The PDK used here is IHP SG13G2 with a modified .lib file: the timing, capacitance and power values were changed, while the .lef, .gds and wire RC files are unchanged. All results below are for the modified .lib, and differ from what the original PDK gives.

--- src/rtl/nibble_merge.sv ---
// ============================================================================
// Module   : nibble_merge
// Purpose  : Packs pairs of 4-bit nibbles into bytes behind a valid/ready
//            handshake on both sides, with a synchronous partial-flush.
// Options  : define NIBBLE_MERGE_PARITY_EN to add the registered out_par port.
// Revision : 1.0 - initial release
// ============================================================================
`default_nettype none

module nibble_merge #(
    parameter int LOW_FIRST = 1
) (
    input  logic       clk,
    input  logic       rst_n,
    input  logic [3:0] in_nib,
    input  logic       in_valid,
    output logic       in_ready,
    input  logic       flush,
    output logic [7:0] out_byte,
    output logic       out_valid,
    input  logic       out_ready,
    output logic       frag
`ifdef NIBBLE_MERGE_PARITY_EN
    ,
    output logic       out_par
`endif
);

    typedef enum logic [1:0] {
        ST_EMPTY = 2'd0,
        ST_HALF  = 2'd1,
        ST_FULL  = 2'd2
    } state_t;

    state_t     r_state;
    logic [3:0] r_held;
    logic [7:0] r_byte;
    logic       r_valid;
    logic       r_frag;
`ifdef NIBBLE_MERGE_PARITY_EN
    logic       r_par;
`endif

    logic       w_nib_xfer;
    logic       w_byte_xfer;
    logic [7:0] w_merged;

    // Ready depends on out_ready only, so a full byte can drain and be
    // replaced by a new first nibble on the same edge.
    assign in_ready    = (r_state != ST_FULL) | out_ready;
    assign w_nib_xfer  = in_valid & in_ready;
    assign w_byte_xfer = r_valid & out_ready;
    assign w_merged    = (LOW_FIRST != 0) ? {in_nib, r_held} : {r_held, in_nib};

    always_ff @(posedge clk or negedge rst_n) begin
        if (!rst_n) begin
            r_state <= ST_EMPTY;
            r_held  <= 4'h0;
            r_byte  <= 8'h00;
            r_valid <= 1'b0;
            r_frag  <= 1'b0;
`ifdef NIBBLE_MERGE_PARITY_EN
            r_par   <= 1'b0;
`endif
        end else begin
            r_frag <= 1'b0;
            case (r_state)
                ST_EMPTY: begin
                    if (w_nib_xfer) begin
                        r_held  <= in_nib;
                        r_state <= ST_HALF;
                    end
                end
                ST_HALF: begin
                    // Flush wins over completion: a concurrent nibble starts a new byte.
                    if (flush) begin
                        r_frag <= 1'b1;
                        if (w_nib_xfer) begin
                            r_held <= in_nib;
                        end else begin
                            r_state <= ST_EMPTY;
                        end
                    end else if (w_nib_xfer) begin
                        r_byte  <= w_merged;
                        r_valid <= 1'b1;
                        r_state <= ST_FULL;
`ifdef NIBBLE_MERGE_PARITY_EN
                        r_par   <= ^w_merged;
`endif
                    end
                end
                ST_FULL: begin
                    if (w_byte_xfer) begin
                        r_valid <= 1'b0;
                        if (w_nib_xfer) begin
                            r_held  <= in_nib;
                            r_state <= ST_HALF;
                        end else begin
                            r_state <= ST_EMPTY;
                        end
                    end
                end
                default: begin
                    r_state <= ST_EMPTY;
                    r_valid <= 1'b0;
                end
            endcase
        end
    end

    assign out_byte  = r_byte;
    assign out_valid = r_valid;
    assign frag      = r_frag;
`ifdef NIBBLE_MERGE_PARITY_EN
    assign out_par   = r_par;
`endif

endmodule

`default_nettype wire

--- config.mk ---
export PLATFORM = ihp-sg13g2
export DESIGN_NAME = nibble_merge
export DESIGN_NICKNAME = d
export VERILOG_FILES = /design/src/rtl/nibble_merge.sv
export SDC_FILE = /design/constraint.sdc
export NUM_CORES = 1
export LEC_CHECK = 0
export BUFFER_PORTS_ARGS = -buffer_cell sg13g2_buf_4
export CELL_PAD_IN_SITES_DETAIL_PLACEMENT = 1
export CELL_PAD_IN_SITES_GLOBAL_PLACEMENT = 2
export CORE_AREA = 18 18 81 84
export DETAILED_ROUTE_END_ITERATION = 16
export DIE_AREA = 0 0 99 102
export LIB_FILES = /design/modified/sg13g2_stdcell_typ_1p20V_25C.lib
export PLACE_DENSITY = 0.78
export SLEW_MARGIN = 15
export SYNTH_ARGS = -nofsm -noshare
export SYNTH_HDL_FRONTEND = slang
export SYNTH_SLANG_ARGS = --single-unit
--- constraint.sdc ---
create_clock -name clk -period 0.8 [get_ports clk]
set_input_delay 0.24 -clock clk [delete_from_list [all_inputs] [get_ports clk]]
set_output_delay 0.24 -clock clk [all_outputs]
set_load 0.02 [all_outputs]
--- ihp-sg13g2_excerpts/config.mk ---
# Some lines of ihp-sg13g2/config.mk
# A value set with ?= is a default, which the design's own settings replace.
export DONT_USE_CELLS += \
sg13g2_lgcp_1 \
sg13g2_sighold \
sg13g2_slgcp_1 \
sg13g2_dfrbp_2
export CORE_MARGIN ?= 17.5
export PLACE_DENSITY ?= 0.65
export MIN_ROUTING_LAYER    ?= Metal2
export MAX_ROUTING_LAYER    ?= Metal5
--- ihp-sg13g2_excerpts/tech.lef ---
# Some lines of ihp-sg13g2/lef/sg13g2_tech.lef
LAYER Metal2
  TYPE ROUTING ;
  DIRECTION VERTICAL ;
  PITCH 0.48 ;
  WIDTH 0.20 ;
END Metal2
LAYER Metal3
  TYPE ROUTING ;
  DIRECTION HORIZONTAL ;
  PITCH 0.42 ;
  WIDTH 0.20 ;
END Metal3
LAYER Metal4
  TYPE ROUTING ;
  DIRECTION VERTICAL ;
  PITCH 0.48 ;
  WIDTH 0.20 ;
END Metal4
LAYER Metal5
  TYPE ROUTING ;
  DIRECTION HORIZONTAL ;
  PITCH 0.42 ;
  WIDTH 0.20 ;
END Metal5
# Some lines of ihp-sg13g2/lef/sg13g2_stdcell.lef
SITE CoreSite
  CLASS CORE ;
  SIZE 0.48 BY 3.78 ;
END CoreSite
--- ihp-sg13g2_excerpts/setRC.tcl ---
# Some lines of ihp-sg13g2/setRC.tcl
# kohm/um and pF/um, for estimates until the routed wires are extracted.
set_layer_rc -layer Metal2 -resistance 2.53519E-03 -capacitance 1.69121E-04
set_layer_rc -layer Metal3 -resistance 1.54329E-03 -capacitance 1.82832E-04
set_layer_rc -layer Metal4 -resistance 6.31424E-04 -capacitance 1.66454E-04
set_layer_rc -layer Metal5 -resistance 6.84051E-04 -capacitance 8.57431E-05
set_wire_rc -signal -resistance 2.07259E-03 -capacitance 1.73072E-04
set_wire_rc -clock -resistance 2.48603E-03 -capacitance 1.44812E-04
--- ihp-sg13g2_excerpts/modified/cells.lib ---
/* modified .lib: these are not the original PDK's values */
/* An excerpt, not the whole library; the values are the modified ones that the flow read. It holds,
   for a selection of cell families, the type with the most total area after synthesis (run 1). Some
   cells of the worst setup path after layout (run 1) are included. Some of that path's arcs have
   their delay table, with only the index points near the path's slews and loads. The other tables
   are samples, cut to their first index points. Everything else is left out. */
/* /design/modified/sg13g2_stdcell_typ_1p20V_25C.lib (modified) */
library (sg13g2_stdcell_typ_1p20V_25C) {
  delay_model : table_lookup;
  capacitive_load_unit (1,pf);
  leakage_power_unit : "1pW";
  time_unit : "1ns";
  voltage_unit : "1V";
  nom_voltage : 1.2;
  power_lut_template (POWER_7x7ds1) {
    variable_1 : input_transition_time;
    variable_2 : total_output_net_capacitance;
  }
  lu_table_template (TIMING_DELAY_7x7ds1) {
    variable_1 : input_net_transition;
    variable_2 : total_output_net_capacitance;
  }
  power_lut_template (passive_POWER_7x1ds1) {
    variable_1 : input_transition_time;
  }
  cell (sg13g2_a21o_1) {
    area : 12.7008;
    cell_leakage_power : 61.7354;
    pin (X) {
      direction : "output";
      function : "((A1*A2)+B1)";
      timing () {
        related_pin : "A1";
        timing_sense : positive_unate;
        timing_type : combinational;
        cell_rise (TIMING_DELAY_7x7ds1) {
          index_1 ("0.0186, 0.0966, 0.174");
          index_2 ("0.001, 0.0234");
          values ( \
            "0.0848071, 0.159033", \
            "0.122475, 0.196832", \
            "0.14917, 0.224706" \
          );
        }
      }
    }
    pin (A1) {
      direction : "input";
      capacitance : 0.00195666;
    }
    pin (A2) {
      direction : "input";
      capacitance : 0.00202128;
    }
    pin (B1) {
      direction : "input";
      capacitance : 0.00189477;
    }
  }
  cell (sg13g2_and2_1) {
    area : 9.072;
    cell_leakage_power : 82.566;
    pin (X) {
      direction : "output";
      function : "(A*B)";
      timing () {
        related_pin : "A";
        timing_sense : positive_unate;
        timing_type : combinational;
        cell_rise (TIMING_DELAY_7x7ds1) {
          index_1 ("0.0186, 0.0966, 0.174");
          index_2 ("0.001, 0.0234");
          values ( \
            "0.0921535, 0.187764", \
            "0.136897, 0.233861", \
            "0.166259, 0.264371" \
          );
        }
      }
    }
    pin (A) {
      direction : "input";
      capacitance : 0.00195777;
    }
    pin (B) {
      direction : "input";
      capacitance : 0.00195281;
    }
  }
  cell (sg13g2_buf_4) {
    area : 14.5152;
    pin (X) {
      direction : "output";
      function : "A";
      timing () {
        related_pin : "A";
        timing_sense : positive_unate;
        timing_type : combinational;
        cell_fall (TIMING_DELAY_7x7ds1) {
          index_1 ("0.0186, 0.0966, 0.174");
          index_2 ("0.001, 0.0936");
          values ( \
            "0.0686891, 0.139311", \
            "0.10983, 0.181561", \
            "0.136978, 0.211003" \
          );
        }
      }
    }
    pin (A) {
      direction : "input";
      capacitance : 0.00288768;
    }
  }
  cell (sg13g2_buf_8) {
    area : 23.5872;
    cell_leakage_power : 491.81;
    pin (X) {
      direction : "output";
      function : "A";
    }
    pin (A) {
      direction : "input";
      capacitance : 0.00668131;
    }
  }
  cell (sg13g2_dfrbpq_1) {
    area : 48.9888;
    cell_leakage_power : 229.732;
    pin (Q) {
      direction : "output";
      function : "IQ";
    }
    pin (CLK) {
      direction : "input";
      capacitance : 0.00210496;
      internal_power () {
        rise_power (passive_POWER_7x1ds1) {
          index_1 ("0.0186, 0.0966");
          values ( \
            "0.0129248, 0.0124728" \
          );
        }
      }
    }
    pin (D) {
      direction : "input";
      capacitance : 0.00107891;
    }
    pin (RESET_B) {
      direction : "input";
      capacitance : 0.00386586;
    }
    ff (IQ,IQN) {
      clear : "RESET_B'";
      clocked_on : "CLK";
      next_state : "D";
    }
  }
  cell (sg13g2_dfrbpq_2) {
    area : 50.8032;
    pin (Q) {
      direction : "output";
      function : "IQ";
      timing () {
        related_pin : "CLK";
        timing_sense : non_unate;
        timing_type : rising_edge;
        cell_fall (TIMING_DELAY_7x7ds1) {
          index_1 ("0.0186, 0.0966");
          index_2 ("0.001, 0.0468");
          values ( \
            "0.133437, 0.183335", \
            "0.163498, 0.213339" \
          );
        }
      }
    }
    pin (CLK) {
      direction : "input";
      capacitance : 0.00211209;
    }
    pin (D) {
      direction : "input";
      capacitance : 0.00108169;
    }
    pin (RESET_B) {
      direction : "input";
      capacitance : 0.00389935;
    }
    ff (IQ,IQN) {
      clear : "RESET_B'";
      clocked_on : "CLK";
      next_state : "D";
    }
  }
  cell (sg13g2_inv_1) {
    area : 5.4432;
    cell_leakage_power : 27.0914;
    pin (Y) {
      direction : "output";
      function : "!(A)";
      timing () {
        related_pin : "A";
        timing_sense : negative_unate;
        timing_type : combinational;
        cell_rise (TIMING_DELAY_7x7ds1) {
          index_1 ("0.0186, 0.0966, 0.174");
          index_2 ("0.001, 0.0234, 0.039");
          values ( \
            "0.0287906, 0.118856, 0.179392", \
            "0.0557668, 0.178331, 0.241279", \
            "0.069243, 0.225442, 0.295732" \
          );
        }
      }
    }
    pin (A) {
      direction : "input";
      capacitance : 0.00200722;
    }
  }
  cell (sg13g2_mux2_1) {
    area : 18.144;
    cell_leakage_power : 96.0722;
    pin (X) {
      direction : "output";
      function : "(!S*A0)+(S*A1)";
      timing () {
        related_pin : "A0";
        timing_sense : positive_unate;
        timing_type : combinational;
        cell_rise (TIMING_DELAY_7x7ds1) {
          index_1 ("0.0186, 0.0966, 0.174");
          index_2 ("0.001, 0.0234, 0.039");
          values ( \
            "0.068431, 0.1296, 0.168049", \
            "0.0991918, 0.160649, 0.199182", \
            "0.120124, 0.182355, 0.221012" \
          );
        }
      }
      internal_power () {
        related_pin : "S";
        rise_power (POWER_7x7ds1) {
          index_1 ("0.0186, 0.0966, 0.174");
          index_2 ("0.001, 0.0234, 0.039");
          values ( \
            "0.0115275, 0.0120109, 0.0120458", \
            "0.0114115, 0.0118703, 0.0119445", \
            "0.0113719, 0.0117408, 0.011819" \
          );
        }
      }
    }
    pin (A0) {
      direction : "input";
      capacitance : 0.00216883;
    }
    pin (A1) {
      direction : "input";
      capacitance : 0.00225;
    }
    pin (S) {
      direction : "input";
      capacitance : 0.00393924;
    }
  }
  cell (sg13g2_nand2b_1) {
    area : 9.072;
    cell_leakage_power : 95.1773;
    pin (Y) {
      direction : "output";
      function : "!(!A_N*B)";
      timing () {
        related_pin : "B";
        timing_sense : negative_unate;
        timing_type : combinational;
        cell_fall (TIMING_DELAY_7x7ds1) {
          index_1 ("0.0186, 0.0966");
          index_2 ("0.001, 0.0234");
          values ( \
            "0.0473192, 0.165633", \
            "0.0764614, 0.209958" \
          );
        }
      }
    }
    pin (A_N) {
      direction : "input";
      capacitance : 0.00199554;
    }
    pin (B) {
      direction : "input";
      capacitance : 0.00269258;
    }
  }
  cell (sg13g2_nor2b_1) {
    area : 9.072;
    cell_leakage_power : 54.7084;
    pin (Y) {
      direction : "output";
      function : "!(A+!B_N)";
      internal_power () {
        related_pin : "B_N";
        rise_power (POWER_7x7ds1) {
          index_1 ("0.0186, 0.0966, 0.174");
          index_2 ("0.001, 0.0234");
          values ( \
            "0.00694169, 0.00720779", \
            "0.00678318, 0.00712379", \
            "0.00673012, 0.00704297" \
          );
        }
      }
    }
    pin (A) {
      direction : "input";
      capacitance : 0.00198797;
    }
    pin (B_N) {
      direction : "input";
      capacitance : 0.00154083;
    }
  }
  cell (sg13g2_nor2b_2) {
    area : 12.7008;
    pin (Y) {
      direction : "output";
      function : "!(A+!B_N)";
      timing () {
        related_pin : "A";
        timing_sense : negative_unate;
        timing_type : combinational;
        cell_rise (TIMING_DELAY_7x7ds1) {
          index_1 ("0.0186, 0.0966");
          index_2 ("0.001, 0.0468");
          values ( \
            "0.0347157, 0.188617", \
            "0.057975, 0.228535" \
          );
        }
      }
    }
    pin (A) {
      direction : "input";
      capacitance : 0.00385672;
    }
    pin (B_N) {
      direction : "input";
      capacitance : 0.00182272;
    }
  }
  cell (sg13g2_o21ai_1) {
    area : 9.072;
    cell_leakage_power : 58.2544;
    pin (Y) {
      direction : "output";
      function : "!((A1+A2)*B1)";
      timing () {
        related_pin : "A1";
        timing_sense : negative_unate;
        timing_type : combinational;
        cell_rise (TIMING_DELAY_7x7ds1) {
          index_1 ("0.0186, 0.0966, 0.174");
          index_2 ("0.001, 0.0234");
          values ( \
            "0.0715204, 0.239281", \
            "0.102023, 0.273954", \
            "0.121856, 0.303629" \
          );
        }
      }
    }
    pin (A1) {
      direction : "input";
      capacitance : 0.00249495;
    }
    pin (A2) {
      direction : "input";
      capacitance : 0.00247204;
    }
    pin (B1) {
      direction : "input";
      capacitance : 0.00237513;
    }
  }
}
Results with the modified .lib:
# [Word level (Yosys, flattened, before mapping)]
# Index checks and enable logic that the tools add are counted.
[totals] output_inout_bits=11 inputBits=9 regBits=16 word_cells=43
[op_classes] n_eq_ne=10 bitwise=5 muxes=17 reduce_logical=6
[ops] operator="4-bit two-way mux" count=3
[ops] operator="2-bit != test, second input constant" count=6
[ops] operator="4-bit case mux with 3 select lines" count=1
[ops] operator="2-bit two-way mux" count=5
[ops] operator="4-bit AND reduction" count=2
[ops] operator="1-bit two-way mux" count=6
[ops] operator="3-bit != test, second input constant" count=2
[ops] operator="2-bit case mux with 3 select lines" count=1
[ops] operator="3-bit AND reduction" count=2
[ops] operator="1-bit case mux with 3 select lines" count=1
[ops] operator="3-bit nonzero test" count=1
[ops] operator="1-bit AND" count=2
[ops] operator="2-bit by 1-bit equality test with 1-bit output, second input constant" count=1
[ops] operator="2-bit equality test, second input constant" count=1
[ops] operator="2-bit zero test" count=1
[ops] operator="1-bit inverter" count=2
[ops] operator="1-bit OR" count=1

# [Depth between registers and ports, before layout]
# Gate-level depths: netlist (run 1).
[depth] word_depth=6 mapped_depth=4 mapped_depth_nobuf=3

# [Worst setup path after synthesis (run 1)]
# Ideal clock, no wire load.
[synth_timing] kind="reg2reg" startpoint="register r_state[0]" endpoint="register r_byte[0] (netlist: out_byte[0])" arrival_ps=678 period_less_slack_ps=774 stages_incl_launch_ff=5 t_required_ps=704 n_path_buf=1 path_slack_ps=26 setup_time_ps=96 cell_sequence="dfrbpq_1 > nor2b_2 > and3_1 > buf_8 > mux2_1"
[synth_between] elab_chain_len=4 elab_cells_between_ends=5 classes_between="eq/ne: 2; bitwise: 2; reduce/logical: 1"
[synth_rtl] item="start: declaration" line="35" rtl="state_t r_state;"
[synth_rtl] item="start signal: assignment" line="57" rtl="r_state <= ST_EMPTY;"
[synth_rtl] item="start signal: assignment" line="71" rtl="r_state <= ST_HALF;"
[synth_rtl] item="start signal: assignment" line="81" rtl="r_state <= ST_EMPTY;"
[synth_rtl] item="2-bit != test" line="50" rtl="assign in_ready = (r_state != ST_FULL) | out_ready;"
[synth_rtl] item="1-bit OR" line="50"
[synth_rtl] item="1-bit AND" line="51" rtl="assign w_nib_xfer = in_valid & in_ready;"
[synth_rtl] item="3-bit AND reduction (no source line) *"
[synth_rtl] item="end signal: assignment" line="84" rtl="r_byte <= w_merged;"
[synth_rtl] item="end: declaration" line="37" rtl="logic [7:0] r_byte;"
# Every way passes the cells marked *; elsewhere a longest branch is shown, timed or not.
# A chain may end at the register's enable or synchronous reset.

# [Final worst setup path (run 1)]
[layout_timing] startpoint="register r_state[0]" endpoint="output in_ready"
[layout_between] elab_chain_len=2
[layout_rtl] item="2-bit != test" line="50"
[layout_rtl] item="1-bit OR" line="50"
[layout_rtl] item="end: declaration" line="17" rtl="output logic in_ready,"
# Every way passes these cells.

# [Cells and area after synthesis (run 1), for the excerpt's cell types]
[synth_cells_by_type] lib_cell="dfrbpq_1" count=16 total_area_um2=783.8
[synth_cells_by_type] lib_cell="mux2_1" count=12 total_area_um2=217.7
[synth_cells_by_type] lib_cell="nor2b_1" count=4 total_area_um2=36.3
[synth_cells_by_type] lib_cell="nand2b_1" count=3 total_area_um2=27.2
[synth_cells_by_type] lib_cell="buf_8" count=1 total_area_um2=23.6
[synth_cells_by_type] lib_cell="and2_1" count=2 total_area_um2=18.1
[synth_cells_by_type] lib_cell="o21ai_1" count=2 total_area_um2=18.1
[synth_cells_by_type] lib_cell="a21o_1" count=1 total_area_um2=12.7
[synth_cells_by_type] lib_cell="nor2b_2" count=1 total_area_um2=12.7
[synth_cells_by_type] lib_cell="inv_1" count=1 total_area_um2=5.4
[synth_cells_by_type] lib_cell="other types (5)" count=6 total_area_um2=54.4
[synth_cells_by_type] lib_cell="total" count=49 total_area_um2=1210.2

# [Slew, load and delay along the final worst setup path (run 1)]
# Loads are pin plus wire capacitance. Wire resistance can move a delay away from a plain table lookup.
[layout_path_start] kind="reg2out" launch_clk_at_ns=0.1856
[layout_path_arcs] lib_cell="dfrbpq_2" pins="CLK to Q" edge_in_out="rise to fall" wire_delay_in_ns=0.0000 input_transition_ns=0.0476 fanout=2 load_pF=0.0127 arc_delay_ns=0.1573
[layout_path_arcs] lib_cell="buf_8" pins="A to X" edge_in_out="fall to fall" wire_delay_in_ns=0.0002 input_transition_ns=0.0262 fanout=4 load_pF=0.0139 arc_delay_ns=0.0783
[layout_path_arcs] lib_cell="nor2b_2" pins="A to Y" edge_in_out="fall to rise" wire_delay_in_ns=0.0001 input_transition_ns=0.0231 fanout=2 load_pF=0.0074 arc_delay_ns=0.0576
[layout_path_arcs] lib_cell="nand2b_1" pins="B to Y" edge_in_out="rise to fall" wire_delay_in_ns=0.0001 input_transition_ns=0.0543 fanout=1 load_pF=0.0051 arc_delay_ns=0.0838
[layout_path_arcs] lib_cell="buf_4" pins="A to X" edge_in_out="fall to fall" wire_delay_in_ns=0.0000 input_transition_ns=0.0574 fanout=1 load_pF=0.0224 arc_delay_ns=0.1055
[layout_path_end] arrival_ns=0.6688 t_required_ns=0.5600 path_slack_ns=-0.1088

Results with the modified .lib:
==> results_dict.tcl, run 1 <==
set metrics [dict create \
    holdBufCountCts 0 \
    final_cell_mix "18 x buf_4, 13 x dfrbpq_1, 12 x mux2_1, 9 x buf_1, 8 x buf_2" \
    num_vias 458 \
    grt_use_metal4_pct 0 \
    cts_tree "done" \
    startpoint_type "flip-flop" \
    path_class "flip-flop to primary output" \
    violations "setup timing" \
    clock-root-buffer "buf_2" \
    layout_commonest_cell "buf_4" \
    grt_overflow 0 \
    wl_metal4_um 22 \
    reg2reg_depth 6 \
    cts.clk_slew.worst_paths_ns 0.05 \
    antenna_cells 0 \
    grt_start_max_net_pins 9 \
    max_cap_violations 0 \
    tightest_slew_ns 0.127 \
    min_period_ns 0.909 \
    powerDensity_nw_per_um2 1870 \
    status "complete, but fails checks" \
    final_area_sq_um 1690 \
    dr_wl_metal3_um 913 \
    regArea_sq_um 789 \
    n_fill_cell 274 \
    area_growth_pct 39.3 \
    drv_fanout 0 \
    ys_seq_area_share_pct 64.8 \
    hold_viol 0 \
    cts_made_buffers 5 \
    ir_drop_v 0.0103 \
    r2r-start "r_state[0]" \
    setup_violations 7 \
    first_pass_iters 4 \
    drt-initial-drc-count 15 \
    routabilityCongestion 0.474 \
    clockBufferDepth 2 \
    antenna_found_initial 0 \
    htree_levels 2 \
    start_util_pct 30.2 \
    holdPathStages 2 \
    syn-num-nets 58 \
    min_path_type "primary input to flip-flop" \
    cp_max_fo 4 \
    coreArea_sq_um 4010 \
    drive_above_1_share_pct 41.9 \
    wl_metal2_mm 1.22 \
    post-route-period-util_pct 114 \
    ios 20 \
    placed_area_sq_um 1550 \
    nWellTaps 0 \
    final_util_pct 42.0 \
    io_buffers 19 \
    worstSetupEndpointType "primary output" \
    ys_warn_count 1 \
    die_x_um 99 \
    rsz0062_at_grt "yes" \
    synth.distinct_cells 15 \
    syn_area_sq_um 1210 \
    ys_ff_latch 16 \
    min_delay_worst_endpoint "r_state[0]" \
    relSlewSlack_pct 94.9 \
    drv_slew 0 \
    skew_ns 0.00626 \
    grt_pass1_wl_mm 3.46 \
    ant_nets 0 \
    arrival_ns 0.67 \
    rows 17 \
    top_usage_layer "Metal2" \
    p_leak_nw 72.6 \
    grt_usage_pct 3.38 \
    dieArea_sq_um 10100 \
    drc 0 \
    rr_endpoint "r_held[3]" \
    max_freq_mhz 1100 \
    fin_ws_ns -0.109 \
    globalRoutemetal3Util_pct 5.24 \
    totalWireLength_mm 2.16 \
    rrSetupSlack_ns -0.05 \
    required_ns 0.56 \
    first_global_vias 541 \
    avgSynthCellArea_sq_um 24.7 \
    wl_per_cell_um 25.1 \
    clock-sinks 16 \
    nets 97 \
    hp-start "in_valid" \
    use_metal2_pct 8.60 \
    vias_per_cell 5.33 \
    multi_input_area_sq_um 397 \
    synthCells 49 \
    dieHeight_um 102 \
    dp_hpwl_mm 1.68 \
    insertion_delay_ns 0.19 \
]
power breakdown:
part / switching [W] / total, W / internal (W)
sequential: 0.000106 / 0.00190 / 0.00179
combinational: 0.000322 / 0.000987 / 0.000666
clock: 0.000134 / 0.000258 / 0.000124
cell families (layout without fill, tap and decap cells):
| group | Yosys count | in the layout | share of synthesized area, % |
|---|---|---|---|
| AND/OR/NAND/NOR | 13 | 13 | 10.0 |
| multiplexers | 12 | 12 | 18.0 |
| flip-flops | 16 | 16 | 64.8 |
| AO/OA/AOI/OAI | 5 | 5 | 4.19 |
| buffers and inverters | 3 | 40 | 3.00 |
worst max-delay path, stage by stage (launching register included):
cell and delay, ns:
dfrbpq_2 0.16, buf_8 0.08, nor2b_2 0.06, nand2b_1 0.08, buf_4 0.11
how the worst max path moves through the flow:
stage	startpoint	endpoint	slack (ns)	cells after the start
2_1_floorplan	r_state[0]	out_byte[0]	0.03	4
3_3_place_gp	in_valid	r_held[3]	-0.11	5
3_5_place_dp	flush	out_byte[6]	-0.12	5
4_1_cts	r_state[0]	in_ready	-0.13	4
5_1_grt	r_state[1]	in_ready	-0.17	3
6_report	r_state[0]	in_ready	-0.11	4
final cells by class:
class / instances / share of cell area [%]
inverter: 1 / 0.323
timing repair buffer: 34 / 26.6
clock buffer: 5 / 2.69
sequential: 16 / 46.8
multi-input combinational: 30 / 23.6
registers in the layout, summed over array words and instances, names as in the netlist:
signal,flops
out_byte,8
r_held,4
r_state,2
out_valid,1
frag,1
cells in the mapped netlist (all sizes together):
cell,n,share of area [%]
nor2b,5,4.0
nand2b,3,2.2
and3,1,1.0
a22oi,1,0.90
nand2,2,1.2
mux2,12,18
o21ai,2,1.5
a21oi,1,0.75
buf,2,2.5
a21o,1,1.0
inv,1,0.45
and2,2,1.5
dfrbpq,16,65
metal layers:
metal	part of all wire [%]	up-vias
Metal1	-	256
Metal5	0	-
Metal3	42	4
Metal2	57	198
Metal4	1.0	0
repair_timing:
item                                    in CTS  in global routing
hold endpoints to repair                     0                  0
gates resized for setup                      8                  3
endpoints found under the setup margin      13                 16
setup buffers                                1                  2
pin swaps                                    2                  1
stage by stage:
stage               setup TNS (ns)  hold slack (ns)  worst slack [ns]  instances  total power, W
finish                      -0.305            0.219            -0.109         86         0.00315
global route                 -1.09            0.199            -0.174         86         0.00330
CTS                         -0.192            0.212            -0.130         84         0.00311
detailed placement           -1.38            0.247            -0.119         78         0.00278
global placement             -1.32            0.246            -0.114         78         0.00276
floorplan                        0            0.229            0.0258         49         0.00235
Power figures use the tool's default switching activity.
==> run 2: changes to the inputs <==
--- a/config.mk
+++ b/config.mk
@@ -6,13 +6,11 @@
 export NUM_CORES = 1
 export LEC_CHECK = 0
 export BUFFER_PORTS_ARGS = -buffer_cell sg13g2_buf_4
-export CELL_PAD_IN_SITES_DETAIL_PLACEMENT = 1
-export CELL_PAD_IN_SITES_GLOBAL_PLACEMENT = 2
 export CORE_AREA = 18 18 81 84
 export DETAILED_ROUTE_END_ITERATION = 16
 export DIE_AREA = 0 0 99 102
 export LIB_FILES = /design/modified/sg13g2_stdcell_typ_1p20V_25C.lib
-export PLACE_DENSITY = 0.78
+export PLACE_DENSITY = 0.59
 export SLEW_MARGIN = 15
 export SYNTH_ARGS = -nofsm -noshare
 export SYNTH_HDL_FRONTEND = slang
Results with the modified .lib:
==> run 2 against run 1 <==
  * Clock-buffer cell count unchanged
  * Sequential cell count unchanged
  * Design area down 0.86%
  * Final cell count unchanged
  * Highest routed layer is now Metal3
  * Critical path type unchanged
  * Sequential share of layout area up 0.30 points
  * Critical path depth unchanged
  * Power down 3.1%
  * The flow still finishes with violations (setup timing)
  * First-iteration DRC count up 67%
  * Worst setup slack better by 0.014 ns
==> results_dict.tcl, run 2 (synthesis results as in run 1) <==
set metrics [dict create \
    htree_levels 2 \
    io_buffers 19 \
    dieArea_sq_um 10100 \
    dp_hpwl_mm 1.54 \
    critPathBufInv 2 \
    clockBufferDepth 2 \
    violations "setup timing" \
    grt_usage_pct 2.99 \
    ios 20 \
    final_util_pct 41.7 \
    drt-initial-drc-count 25 \
    insertion_delay_ns 0.18 \
    hold_slack_ns 0.233 \
    min_path_type "primary input to flip-flop" \
    relSlewSlack_pct 95.0 \
    layout_commonest_cell "buf_4" \
    grt_pass1_wl_mm 3.11 \
    rows 17 \
    vias_per_cell 5.22 \
    drive_above_1_share_pct 40.7 \
    drv_slew 0 \
    coreArea_sq_um 4010 \
    drv_fanout 0 \
    ant_nets 0 \
    fin_ws_ns -0.0952 \
    dp_worst_setup_slack_ns -0.102 \
    cts_made_buffers 5 \
    nets 97 \
    worstSetupEndpointType "primary output" \
    dieHeight_um 102 \
    antenna_found_initial 0 \
    min_period_ns 0.895 \
    grt_start_max_net_pins 8 \
    antenna_cells 0 \
    first_pass_iters 2 \
    cts_tree "done" \
    cp_max_fo 4 \
    setup_violations 10 \
    wl_per_cell_um 22.8 \
    crit_path_max_incr_delay_ns 0.15 \
    final_cell_mix "19 x buf_4, 14 x dfrbpq_1, 12 x mux2_1, 9 x buf_1, 8 x buf_2" \
    ir_drop_v 0.00539 \
    startpoint_type "flip-flop" \
    post-route-period-util_pct 112 \
    p_leak_nw 77.0 \
    cts.clk_slew.worst_paths_ns 0.04 \
    crit_slowest_cell "dfrbpq_2" \
    first_global_vias 521 \
    holdBufCountCts 0 \
    totalWireLength_mm 1.96 \
    cp_cell_sequence "buf_8 > nor2b_2 > nand2b_1 > buf_4" \
    rsz0062_at_grt "yes" \
    hold_viol 0 \
    die_x_um 99 \
    max_freq_mhz 1120 \
    nWellTaps 0 \
    largest_register_ff_count 8 \
    skew_ns 0.00169 \
    start_util_pct 30.2 \
    crit_family "buffers and inverters" \
    clock-root-buffer "buf_2" \
    clock-sinks 16 \
    powerDensity_nw_per_um2 1820 \
    area_growth_pct 38.1 \
    grt_overflow 0 \
    arrival_ns 0.66 \
    path_class "flip-flop to primary output" \
    required_ns 0.56 \
    drc 0 \
    routabilityCongestion 0.489 \
    max_cap_violations 0 \
    tightest_slew_ns 0.125 \
    num_vias 449 \
    status "complete, but fails checks" \
]
run 2: report_power, final:
| part | internal [W] | switching (W) |
|---|---|---|
| Sequential | 0.00179 | 0.0000987 |
| Combinational | 0.000602 | 0.000302 |
| Clock | 0.000124 | 0.000131 |
| Total | 0.00251 | 0.000532 |
run 2: worst paths after layout:
kind | cells after the start | slack (ns) | start | end
worst max-delay path | 4 | -0.1 | r_state[0] | in_ready
worst min-delay path | 2 | 0.23 | in_nib[2] | r_held[2]
worst max register to register | 5 | -0.08 | r_state[0] | out_byte[6]
worst min register to register | 1 | 0.25 | r_state[1] | out_valid
max in group asynchronous | 2 | 0.37 | rst_n | out_byte[0]
min in group asynchronous | 1 | 0.25 | rst_n | out_byte[1]
run 2: layout make-up:
class | count | area, sq um
clock buffers | 5 | 45.4
fillers | 244 | 2340
repair buffers | 34 | 439
multi-input cells | 30 | 394
flip-flops and latches | 16 | 787
inverters | 1 | 5.44
run 2: through the flow:
| stage | TNS, ns | cells | total power, W | instance area [sq um] |
|---|---|---|---|---|
| 2_1_floorplan | 0 | 49 | 0.00235 | 1210 |
| 3_3_place_gp | -0.992 | 79 | 0.00276 | 1560 |
| 3_5_place_dp | -1.02 | 79 | 0.00276 | 1560 |
| 4_1_cts | -0.170 | 84 | 0.00303 | 1620 |
| 5_1_grt | -1.23 | 86 | 0.00320 | 1670 |
| 6_report | -0.697 | 86 | 0.00305 | 1670 |
run 2: metal layers:
metal   vias up  wire length (um)  track usage, %
Metal1      255                 -               -
Metal2      194               966            6.72
Metal3        0               997            5.35
Metal4        0                 0               0
Metal5        -                 0               0
run 2: worst reg2reg max path, stage delays in order, from the launching register on:
cell and delay (ns):
dfrbpq_2 0.16, buf_1 0.07, nor2b_2 0.11, and3_2 0.22, buf_8 0.11, mux2_1 0.13
run 2: timing repair:
item,CTS,global route
setup buffers,0,2
pin swaps,1,1
resized for setup,2,6
endpoints found under the setup margin,5,13
==> run 3: changes to the inputs <==
--- a/config.mk
+++ b/config.mk
@@ -6,9 +6,9 @@
 export NUM_CORES = 1
 export LEC_CHECK = 0
 export BUFFER_PORTS_ARGS = -buffer_cell sg13g2_buf_4
-export CORE_AREA = 18 18 81 84
+export CORE_AREA = 35 35 98 101
 export DETAILED_ROUTE_END_ITERATION = 16
-export DIE_AREA = 0 0 99 102
+export DIE_AREA = 0 0 133 136
 export LIB_FILES = /design/modified/sg13g2_stdcell_typ_1p20V_25C.lib
 export PLACE_DENSITY = 0.59
 export SLEW_MARGIN = 15
Results with the modified .lib:
==> run 3 against run 2 <==
  * The flow still finishes with violations (setup timing)
  * Combinational power grew 8.0%
  * First-iteration DRC count down 32%
  * Power is 2.7% higher
  * Highest routed layer is now Metal4
  * Utilization rose by 3.4 points
  * Critical path depth up 3
  * Critical endpoint is now r_held[1]
  * Wire length grew 24%
  * Clock-buffer cell count stayed put
  * Worst setup slack got worse by 0.019 ns
  * Sequential cell count stayed put
  * Non-clock buffer count unchanged
  * Largest cell class unchanged
  * Maximum frequency is 2.1% lower
==> results_dict.tcl, run 3 (synthesis results as in run 1) <==
set metrics [dict create \
    status "complete, but fails checks" \
    violations "setup timing" \
    drt-initial-drc-count 17 \
    crit_path_max_incr_delay_ns 0.16 \
    path_class "flip-flop to flip-flop" \
    ios 20 \
    powerDensity_nw_per_um2 1830 \
    required_ns 0.89 \
    setup_violations 14 \
    max_freq_mhz 1090 \
    area_growth_pct 41.5 \
    rows 16 \
    drc 0 \
    min_period_ns 0.914 \
    clock-sinks 16 \
    grt_pass1_wl_mm 3.51 \
    grt_start_max_net_pins 8 \
    drv_slew 0 \
    dieHeight_um 136 \
    final_util_pct 45.0 \
    hold_slack_ns 0.231 \
    skew_ns 0.00311 \
    cpMostUsedCell "buf_8" \
    vias_per_cell 5.35 \
    die_x_um 133 \
    io_buffers 19 \
    worstSetupEndpointType "flip-flop" \
    coreArea_sq_um 3800 \
    routabilityCongestion 0.494 \
    arrival_ns 1.01 \
    totalWireLength_mm 2.44 \
    post-route-period-util_pct 114 \
    antenna_cells 0 \
    crit_slowest_cell "dfrbpq_2" \
    layout_commonest_cell "buf_4" \
    grt_usage_pct 1.91 \
    largest_register_ff_count 8 \
    startpoint_type "flip-flop" \
    tightest_slew_ns 0.114 \
    clockBufferDepth 2 \
    start_util_pct 31.8 \
    first_pass_iters 4 \
    cp_cell_sequence "buf_8 > buf_1 > buf_8 > nand2b_1 > a22oi_1 > buf_8 > mux2_1" \
    stdcell_count 86 \
    ant_nets 0 \
    ir_drop_v 0.00645 \
    p_leak_nw 69.1 \
    cts_tree "done" \
    dp_hpwl_mm 1.96 \
    grt_overflow 0 \
    min_path_type "primary input to flip-flop" \
    clock-root-buffer "buf_2" \
    antenna_found_initial 0 \
    cts_made_buffers 5 \
    wl_per_cell_um 28.4 \
    insertion_delay_ns 0.18 \
    first_global_vias 512 \
    drv_fanout 0 \
    n_fill_cell 238 \
    nWellTaps 0 \
    cts.clk_slew.worst_paths_ns 0.05 \
    hold_viol 0 \
    max_cap_violations 0 \
    holdBufCountCts 0 \
    placedCellCount 77 \
    relSlewSlack_pct 95.5 \
    rsz0062_at_grt "yes" \
    dieArea_sq_um 18100 \
    htree_levels 2 \
    num_vias 460 \
    nets 97 \
    drive_above_1_share_pct 41.9 \
    fin_ws_ns -0.114 \
    final_cell_mix "18 x buf_4, 14 x dfrbpq_1, 12 x mux2_1, 9 x buf_1" \
    cp_max_fo 5 \
    dp_worst_setup_slack_ns -0.0926 \
]
[run 3: layer usage]
layer	part of all wire (%)	track usage, %	wire length, um	vias up
Metal1	-	-	-	255
Metal2	51	4.39	1250	200
Metal3	47	3.38	1150	5
Metal4	1.6	0	40	0
Metal5	0	0	0	-
[run 3: stage by stage]
| step | TNS [ns] | cell area [sq um] | total power [W] |
|---|---|---|---|
| 6_report | -0.620 | 1710 | 0.00313 |
| 5_1_grt | -1.23 | 1710 | 0.00327 |
| 4_1_cts | -0.421 | 1660 | 0.00310 |
| 3_5_place_dp | -1.09 | 1540 | 0.00278 |
| 3_3_place_gp | -1.03 | 1540 | 0.00277 |
| 2_1_floorplan | 0 | 1210 | 0.00235 |
[run 3: worst paths after layout]
check,startpoint,endpoint,slack (ns),cells after the start
setup / recovery,r_state[0],r_held[1],-0.11,7
hold / removal,in_nib[0],r_held[0],0.23,2
setup reg to reg,r_state[0],r_held[1],-0.11,7
hold reg to reg,r_state[1],out_valid,0.25,1
max in group asynchronous,rst_n,out_byte[1],0.39,2
min in group asynchronous,rst_n,out_byte[0],0.24,1
[run 3: repair_timing]
| action | 4_1_cts | 5_1_grt |
|---|---|---|
| gates resized for setup | 8 | 5 |
| setup endpoints to repair | 9 | 15 |
| endpoints found under the hold margin | 0 | 0 |
| setup buffers | 2 | 2 |
| pin swaps | 1 | 1 |
[run 3: layout make-up]
type | instances | area [sq um] | area share (%)
Sequential cell | 16 | 787 | 46.0
Clock buffer | 5 | 45.4 | 2.65
Inverter | 1 | 5.44 | 0.318
Timing Repair Buffer | 34 | 477 | 27.9
Multi-Input combinational cell | 30 | 397 | 23.2
[run 3: worst max-delay path, delay by kind of cell (launching register included)]
kind,cells,cell delay (ns)
AO/OA/AOI/OAI,1,0.12
buffers and inverters,4,0.35
flip-flops,1,0.16
multiplexers,1,0.13
AND/OR/NAND/NOR,1,0.06
[run 3: power breakdown]
part | internal (W) | switching (W)
Combinational | 0.000655 | 0.000323
Sequential | 0.00179 | 0.000105
Clock | 0.000124 | 0.000133
